File: src/rtl/ofdm_rx_byte_packer.sv
// QPSK pair -> byte packer with symbol framing, feeding a show-ahead byte FIFO; 1-cycle push-to-output latency.
// Sink backpressure only fills the FIFO: a full FIFO with no pop drops the byte and sets sticky overflow. Optional counters: OFDM_RX_PACKER_STATS_EN.
module ofdm_rx_byte_packer #(
  parameter int FIFO_DEPTH = 16,
  parameter int CNT_WIDTH  = 16
) (
  input  logic                        sys_clk,
  input  logic                        sys_rst,
  input  logic                        sys_init,
  input  logic [1:0]                  rx_rcv_data,
  input  logic                        rx_rcv_data_valid,
  input  logic                        rx_symbol_start,
  output logic [7:0]                  byte_data,
  output logic                        byte_sof,
  output logic                        byte_pad,
  output logic                        byte_valid,
  input  logic                        byte_ready,
  output logic [$clog2(FIFO_DEPTH):0] fifo_level,
  output logic                        overflow
`ifdef OFDM_RX_PACKER_STATS_EN
  ,
  output logic [CNT_WIDTH-1:0]        byte_cnt,
  output logic [CNT_WIDTH-1:0]        drop_cnt
`endif
);

  localparam int AW = $clog2(FIFO_DEPTH);
  localparam logic [AW:0] FULL_LVL = (AW+1)'(FIFO_DEPTH);

  logic       clr;
  logic [1:0] pair_cnt, pair_cnt_nxt;
  logic [7:0] shreg, shreg_nxt;
  logic       sof_pending, sof_pending_nxt;
  logic       push;
  logic [9:0] push_ent;

  assign clr = sys_rst | sys_init;

  // Unfilled low positions of shreg are always zero, so a partial flush is already zero-padded.
  always_comb begin
    pair_cnt_nxt    = pair_cnt;
    shreg_nxt       = shreg;
    sof_pending_nxt = sof_pending;
    push            = 1'b0;
    push_ent        = '0;
    if (rx_rcv_data_valid) begin
      if (rx_symbol_start && pair_cnt != 2'd0) begin
        push            = 1'b1;
        push_ent        = {shreg, sof_pending, 1'b1};
        shreg_nxt       = {rx_rcv_data, 6'b0};
        pair_cnt_nxt    = 2'd1;
        sof_pending_nxt = 1'b1;
      end else if (pair_cnt == 2'd3) begin
        push            = 1'b1;
        push_ent        = {shreg[7:2], rx_rcv_data, sof_pending, 1'b0};
        shreg_nxt       = '0;
        pair_cnt_nxt    = 2'd0;
        sof_pending_nxt = 1'b0;
      end else begin
        case (pair_cnt)
          2'd0:    shreg_nxt[7:6] = rx_rcv_data;
          2'd1:    shreg_nxt[5:4] = rx_rcv_data;
          default: shreg_nxt[3:2] = rx_rcv_data;
        endcase
        pair_cnt_nxt = pair_cnt + 2'd1;
        if (rx_symbol_start) sof_pending_nxt = 1'b1;
      end
    end
  end

  always_ff @(posedge sys_clk) begin
    if (clr) begin
      pair_cnt    <= '0;
      shreg       <= '0;
      sof_pending <= 1'b0;
    end else begin
      pair_cnt    <= pair_cnt_nxt;
      shreg       <= shreg_nxt;
      sof_pending <= sof_pending_nxt;
    end
  end

  logic [9:0]    mem [FIFO_DEPTH];
  logic [AW-1:0] wr_ptr, rd_ptr;
  logic [AW:0]   level;
  logic          pop, full, wr_en, drop;
  logic [9:0]    head;

  assign pop   = (level != '0) && byte_ready;
  assign full  = (level == FULL_LVL);
  assign wr_en = push && !clr && (!full || pop);
  assign drop  = push && !clr && full && !pop;

  always_ff @(posedge sys_clk) begin
    if (wr_en) mem[wr_ptr] <= push_ent;
  end

  always_ff @(posedge sys_clk) begin
    if (clr) begin
      wr_ptr   <= '0;
      rd_ptr   <= '0;
      level    <= '0;
      overflow <= 1'b0;
    end else begin
      if (wr_en) wr_ptr <= wr_ptr + AW'(1);
      if (pop)   rd_ptr <= rd_ptr + AW'(1);
      if (wr_en && !pop)      level <= level + (AW+1)'(1);
      else if (!wr_en && pop) level <= level - (AW+1)'(1);
      if (drop) overflow <= 1'b1;
    end
  end

  assign head       = mem[rd_ptr];
  assign byte_valid = (level != '0);
  assign byte_data  = byte_valid ? head[9:2] : 8'd0;
  assign byte_sof   = byte_valid & head[1];
  assign byte_pad   = byte_valid & head[0];
  assign fifo_level = level;

`ifdef OFDM_RX_PACKER_STATS_EN
  always_ff @(posedge sys_clk) begin
    if (clr) begin
      byte_cnt <= '0;
      drop_cnt <= '0;
    end else begin
      if (wr_en && byte_cnt != '1) byte_cnt <= byte_cnt + CNT_WIDTH'(1);
      if (drop && drop_cnt != '1)  drop_cnt <= drop_cnt + CNT_WIDTH'(1);
    end
  end
`endif

endmodule

File: config.mk
export PLATFORM = ihp-sg13g2
export DESIGN_NAME = ofdm_rx_byte_packer
export DESIGN_NICKNAME = d
export VERILOG_FILES = /design/src/rtl/ofdm_rx_byte_packer.sv
export SDC_FILE = /design/constraint.sdc
export NUM_CORES = 1
export LEC_CHECK = 0
export BUFFER_PORTS_ARGS = -buffer_cell sg13g2_buf_2
export CORE_MARGIN = 20
export CORE_UTILIZATION = 61
export CTS_CLUSTER_SIZE = 8
export DETAILED_ROUTE_END_ITERATION = 12
export PLACE_DENSITY = 0.82
export REMOVE_ABC_BUFFERS = 1
export SLEW_MARGIN = 30
export SYNTH_ARGS = -nofsm -noshare
export SYNTH_HDL_FRONTEND = slang
export SYNTH_SLANG_ARGS = --single-unit
File: constraint.sdc
create_clock -name sys_clk -period 1.5 [get_ports sys_clk]
set_clock_uncertainty 0.1 [all_clocks]
set_input_delay 0.15 -clock sys_clk [delete_from_list [all_inputs] [get_ports sys_clk]]
set_output_delay 0.15 -clock sys_clk [all_outputs]
set_load 0.02 [all_outputs]
==> flow_summary.ini, run 1 <==
[cells_and_area]
area_delta_synth_final_pct = 29.7
final_layout_size_suffix_gt1_share_pct = 18.9
fin_area_um2 = 21000
antenna_cells = 0
nNetsFinal = 1074
postLayoutCoreUtil_pct = 81.3
fillCellCount = 769

[routing]
viasPerCell = 6.96
wl_per_cell_um = 37.2
vias = 7440
drt_iter0_markers = 809
drtAntennaViolNets = 0
drt-pass1-iter-count = 6
drcViolationCount = 0
routed_wl_mm = 39.7

[grt]
antenna_found_initial = 0
metal2_usage_pct = 27.4
track_usage_pct = 10.6
use_metal4_pct = 0.500
grt.busiest_layer = Metal2
grt_pass1_vias = 6756
grt_pass1_wl_mm = 49.9
use_metal3_pct = 15.7
grt_overflow = 0
grt_max_degree = 17

[sta]
rsz0062_at_grt = yes
fin_ws_ps = -152
relSlewSlack_pct = 83.7
fmax_mhz = 605
post-route-period-util_pct = 110
final-hold-violation-count = 0
setup_viol = 41
worstMarginPinSlew_ps = 409
fanout_violations = 1
slew_violations = 0
layout_min_cycle_time_ps = 1650
fin_hold_ws_ps = 77.9
fin_tns_setup_ps = -2230

[yosys]
synth_simple_gate_area_share_pct = 10.8
synth_compound_area_share_pct = 6.43
yosys_warnings = 1
synth_comb_area_leader = multiplexers
ys_ff_latch = 187
ys_types = 34
ys_seq_area_share_pct = 56.6
synthMuxAreaShare_pct = 20.1
synth-xor-area-share_pct = 0.717
syn_area_um2 = 16200
syn-instance-count = 717
synth_ff_type = dfrbpq_1
synth.avg_cell_area_um2 = 22.6

[setup_path]
cp.required_ps = 1250
critPathMaxStageDelay_ps = 250
crit_slowest_cell = mux4_1
critical_path.top_delay_family = multiplexers
crit_fanout = 5
crit_arrival_ps = 1400
worstPathCellList = buf_16 -> buf_8 -> mux4_1 -> mux4_1 -> and2_2 -> buf_8
cp_num_buf_inv = 3
start_kind = flop
crit_type = flop to output port
end_kind = output port

[clock_network]
cts-buffers-inserted = 49
clock-root-buffer = buf_8
h-tree-depth = 5
cts_tree = built
cts_sinks = 187
clock_path_buffers = 3
clk_latency_ps = 380
clk_pin_slew_ps = 30

[placed_design]
port_buffers = 24
post_dp_cell_area_um2 = 18000
hpwl_mm = 22.6
gp_congestion = 0.492

[run_status]
status = finished with violations
violations = fanout limit, setup timing

[floorplan]
die_area_um2 = 41200
dieHeight_um = 203
fp.dieW_um = 203
nWellTaps = 0
io-pin-count = 25
design.core.area_um2 = 25800
start_util_pct = 62.7
fp-row-count = 42

[pwr]
ir_drop_mv = 20.9
power.total_mw = 11.8
leakage_nw = 505
p_per_area_nw_per_um2 = 560

[worst_hold_path]
min_path_type = input pin to flop

[job]
cap_viol_max_count = 0
-- power breakdown --
group | switching [mW] | internal (mW) | total [mW]
clock | 1.61 | 3.18 | 4.79
combinational | 0.144 | 0.0591 | 0.203
sequential | 0.00538 | 6.76 | 6.77
total | 1.76 | 10.0 | 11.8
-- sequential cells by signal (all words and copies together), names as in the netlist, named ones only --
signal       flops
fifo_level       5
mem            160
overflow         1
pair_cnt         2
rd_ptr           4
shreg            6
sof_pending      1
wr_ptr           4
-- routing by layer --
metal,routed length [µm],up-vias
Metal1,-,3274
Metal2,20300,3632
Metal3,15400,517
Metal4,3940,17
Metal5,89,-
-- synth_stat cells, drive strengths merged (5+ instances only) --
master    n  area, µm²
dfrbpq  187       9160
nand2   109        795
o21ai    97        880
mux2     74       1340
buf      68        807
mux4     50       1910
and2     24        218
nand3    18        163
nor2     18        134
a21oi    12        114
nand4    11        120
inv      10       56.2
nor4      6        109
xor2      5       72.6
-- kinds of logic (layout without fill, tap and decap cells) --
group	count (synthesis)	after routing
multiplexers	124	124
AND/OR/NAND/NOR	206	206
buffers and inverters	78	244
flip-flops	187	187
other	1	187
XOR/XNOR	8	8
AO/OA/AOI/OAI	113	113
-- per-stage QoR --
step	worst slack, ps	std cells
2_1_floorplan	-482	835
3_3_place_gp	-151	964
3_5_place_dp	-193	964
4_1_cts	-167	1051
5_1_grt	-247	1069
6_report	-152	1069
-- final cells by class --
class                      count  area [µm²]  area share (%)
clock inverter                 5        27.2           0.130
clock buffer                  49        1500            7.16
sequential                   187        9170            43.7
timing repair buffer         180        2620            12.5
tie                          187        1360            6.46
multi-input combinational    451        6260            29.8
inverter                      10        56.2           0.268
-- layout by cell type, fill, tap and decap left out, types with 3 or more instances in the layout --
master         netlist  routed
nand2_2              1      19
nand3_1             18      18
mux4_1              50      50
dfrbpq_1           187     183
a21oi_1             11      11
or3_1                3       3
buf_8                9      70
mux2_1              74      74
nor2_1              17      17
dlygate4sd3_1        0       7
nand4_1             11      11
inv_1                9      14
xnor2_1              3       3
tiehi                1     187
buf_2               12      46
dfrbpq_2             0       4
buf_4               20      20
nand2b_1             4       4
and2_1              24      19
nand2_1            108      90
buf_16               0      27
nor4_2               4       6
o21ai_1             97      97
or2_1                3       3
buf_1               27      59
and2_2               0       5
xor2_1               5       5
and3_1               3       3
-- timing repair --
item / in CTS / in global routing
hold endpoints to repair: 13 / 0
gates resized for setup: 42 / 88
setup buffers: 26 / 20
hold buffers: 7 / 0
pin swaps: 8 / 12
setup endpoints to repair: 62 / 154
-- worst register-to-register path: stages (launching register included) --
cell and delay, ps:
dfrbpq_2 200, a21oi_2 80, nor4_2 140, buf_2 150
buf_4 130, buf_2 90, nand4_1 180, buf_2 170
buf_8 100, nand2_1 70, o21ai_1 90
-- path summary, 6_finish.rpt --
check,startpoint,cells past startpoint,slack [ps],endpoint
worst max register to register,pair_cnt[0],10,-130,mem[6][4]
worst min register to register,mem[4][3],2,190,mem[4][3]
worst max-delay path,flop,6,-150,byte_data[6]
worst min-delay path,sys_init,4,80,sof_pending
Power figures use the tool's default switching activity.
==> run 2: changes to the inputs <==
- CORE_UTILIZATION: 61 -> 55
- PLACE_DENSITY: 0.82 -> 0.78
- clock period: 1.5 -> 1.37 ns (I/O delays scaled with it)
==> flow_summary.ini, run 2 (synthesized netlist as in run 1, its figures left out) <==
[cells_and_area]
mostFrequentLayoutCells = 187 x tiehi, 182 x dfrbpq_1, 97 x o21ai_1
nNetsFinal = 1085
largest_reg_flops = 160
final_layout_size_suffix_gt1_share_pct = 21.9
fillCellCount = 1027
postLayoutCoreUtil_pct = 75.6
fin_cells = 1080
antenna_cells = 0
mostFrequentLayoutCell = tiehi
regMostFlops = mem
area_delta_synth_final_pct = 33.1

[routing]
drt-pass1-iter-count = 4
viasPerCell = 6.13
drtAntennaViolNets = 0
vias = 6615
drcViolationCount = 0
drt_iter0_markers = 379
routed_wl_mm = 34.0
wl_per_cell_um = 31.5

[setup_path]
r2r_cells = 7
r2r_slack_ps = -140
start_kind = flop
cp.required_ps = 1130
crit_fanout = 7
cp_num_buf_inv = 3
timing.rr.start = pair_cnt[0]
worstPathCellList = buf_8 -> buf_2 -> mux4_1 -> mux4_1 -> and2_2 -> buf_8
crit_slowest_cell = mux4_1
critPathMaxStageDelay_ps = 230
end_kind = output port
r2r-end = mem[12][4]
critical_path.top_delay_family = multiplexers
crit_arrival_ps = 1410
crit_type = flop to output port

[floorplan]
start_util_pct = 56.8
design.core.area_um2 = 28500
fp-row-count = 44
dieHeight_um = 212
die_area_um2 = 44800
nWellTaps = 0
fp.dieW_um = 212
io-pin-count = 25

[sta]
fin_ws_ps = -274
fmax_mhz = 608
rsz0062_at_grt = yes
setup_viol = 145
final-hold-violation-count = 0
relSlewSlack_pct = 88.5
fin_tns_setup_ps = -9110
layout_min_cycle_time_ps = 1640
worstMarginPinSlew_ps = 289
fanout_violations = 1
post-route-period-util_pct = 120
slew_violations = 0

[grt]
track_usage_pct = 9.52
grt_max_degree = 17
grt_pass1_vias = 6742
antenna_found_initial = 0
grt_pass1_wl_mm = 48.1
grt_overflow = 0

[job]
cap_viol_max_count = 0

[clock_network]
cts_tree = built
clock_path_buffers = 3
cts-buffers-inserted = 49
clk_latency_ps = 370
cts_sinks = 187
h-tree-depth = 5
clk_pin_slew_ps = 30
clock-root-buffer = buf_8

[worst_hold_path]
min_path_type = input pin to flop
hp-start = rx_symbol_start
min_path_cells = 4
min_to = sof_pending

[pwr]
p_per_area_nw_per_um2 = 594
power.net_switching_mw = 1.85
ir_drop_mv = 43.4
power_frac_seq_pct = 57.9
p_int_mw = 11.0
swShare_pct = 14.5
leakage_nw = 635
clkPwrFrac_pct = 40.5
pwr-share-comb_pct = 1.6

[run_status]
violations = fanout limit, setup timing
status = finished with violations

[placed_design]
port_buffers = 24
gp_congestion = 0.492
pre_cts_ws_ps = -153
dp_cells = 988
hpwl_mm = 21.7
==> run 2: power groups by stage <==
stage / clock, mW / combinational, mW / sequential, mW
4_1_cts: 5.20 / 0.180 / 7.41
2_1_floorplan: 0 / 0.106 / 7.48
5_1_grt: 5.45 / 0.230 / 7.41
3_3_place_gp: 0 / 0.161 / 7.48
6_report: 5.18 / 0.209 / 7.41
3_5_place_dp: 0 / 0.162 / 7.48
==> run 2: timing repair <==
| item | 4_1_cts | 5_1_grt |
|---|---|---|
| setup buffers | 20 | 18 |
| endpoints found under the hold margin | 18 | 0 |
| setup endpoints to repair | 137 | 177 |
| pin swaps | 21 | 20 |
| hold buffers | 6 | 0 |
| resized for setup | 52 | 93 |
==> run 2: per-layer routing <==
layer   wire, µm  global-route usage [%]  share of wire, %  vias to the layer above
Metal3     13800                    14.6                41                      225
Metal2     18500                    24.3                54                     3099
Metal5         0                       0                 0                        -
Metal1         -                       -                 -                     3291
Metal4      1710                   0.317               5.0                        0
==> run 2: cell type report <==
cell class	instances	area, µm²	share of cell area, %
Clock inverter	5	27.2	0.126
Tie cell	187	1360	6.30
Inverter	10	56.2	0.261
Clock buffer	49	1500	6.98
Timing Repair Buffer	191	3160	14.6
Multi-Input combinational cell	451	6280	29.1
Sequential cell	187	9170	42.5
==> run 2: metrics by stage <==
| step | power (mW) | cell area, µm² | hold slack [ps] |
|---|---|---|---|
| CTS | 12.8 | 20900 | 18.3 |
| detailed placement | 7.64 | 18600 | 179 |
| global route | 13.1 | 21600 | 38.1 |
| floorplan | 7.58 | 16700 | 148 |
| global placement | 7.64 | 18600 | 171 |
| finish | 12.8 | 21600 | 37.7 |
==> run 2: worst max path at each step <==
stage / endpoint / slack [ps] / startpoint / cells after the start
2_1_floorplan: mem[7][0] / -600 / sys_rst / 4
3_3_place_gp: mem[6][3] / -110 / sys_rst / 8
3_5_place_dp: mem[8][4] / -150 / sys_rst / 8
4_1_cts: byte_data[0] / -290 / flop / 6
5_1_grt: byte_data[5] / -350 / flop / 6
6_report: byte_pad / -270 / flop / 6
==> run 2: tightest hold or removal path, cell delays in order <==
cell,delay [ps]
buf_2,80
buf_1,110
nand2_1,80
a21oi_1,60
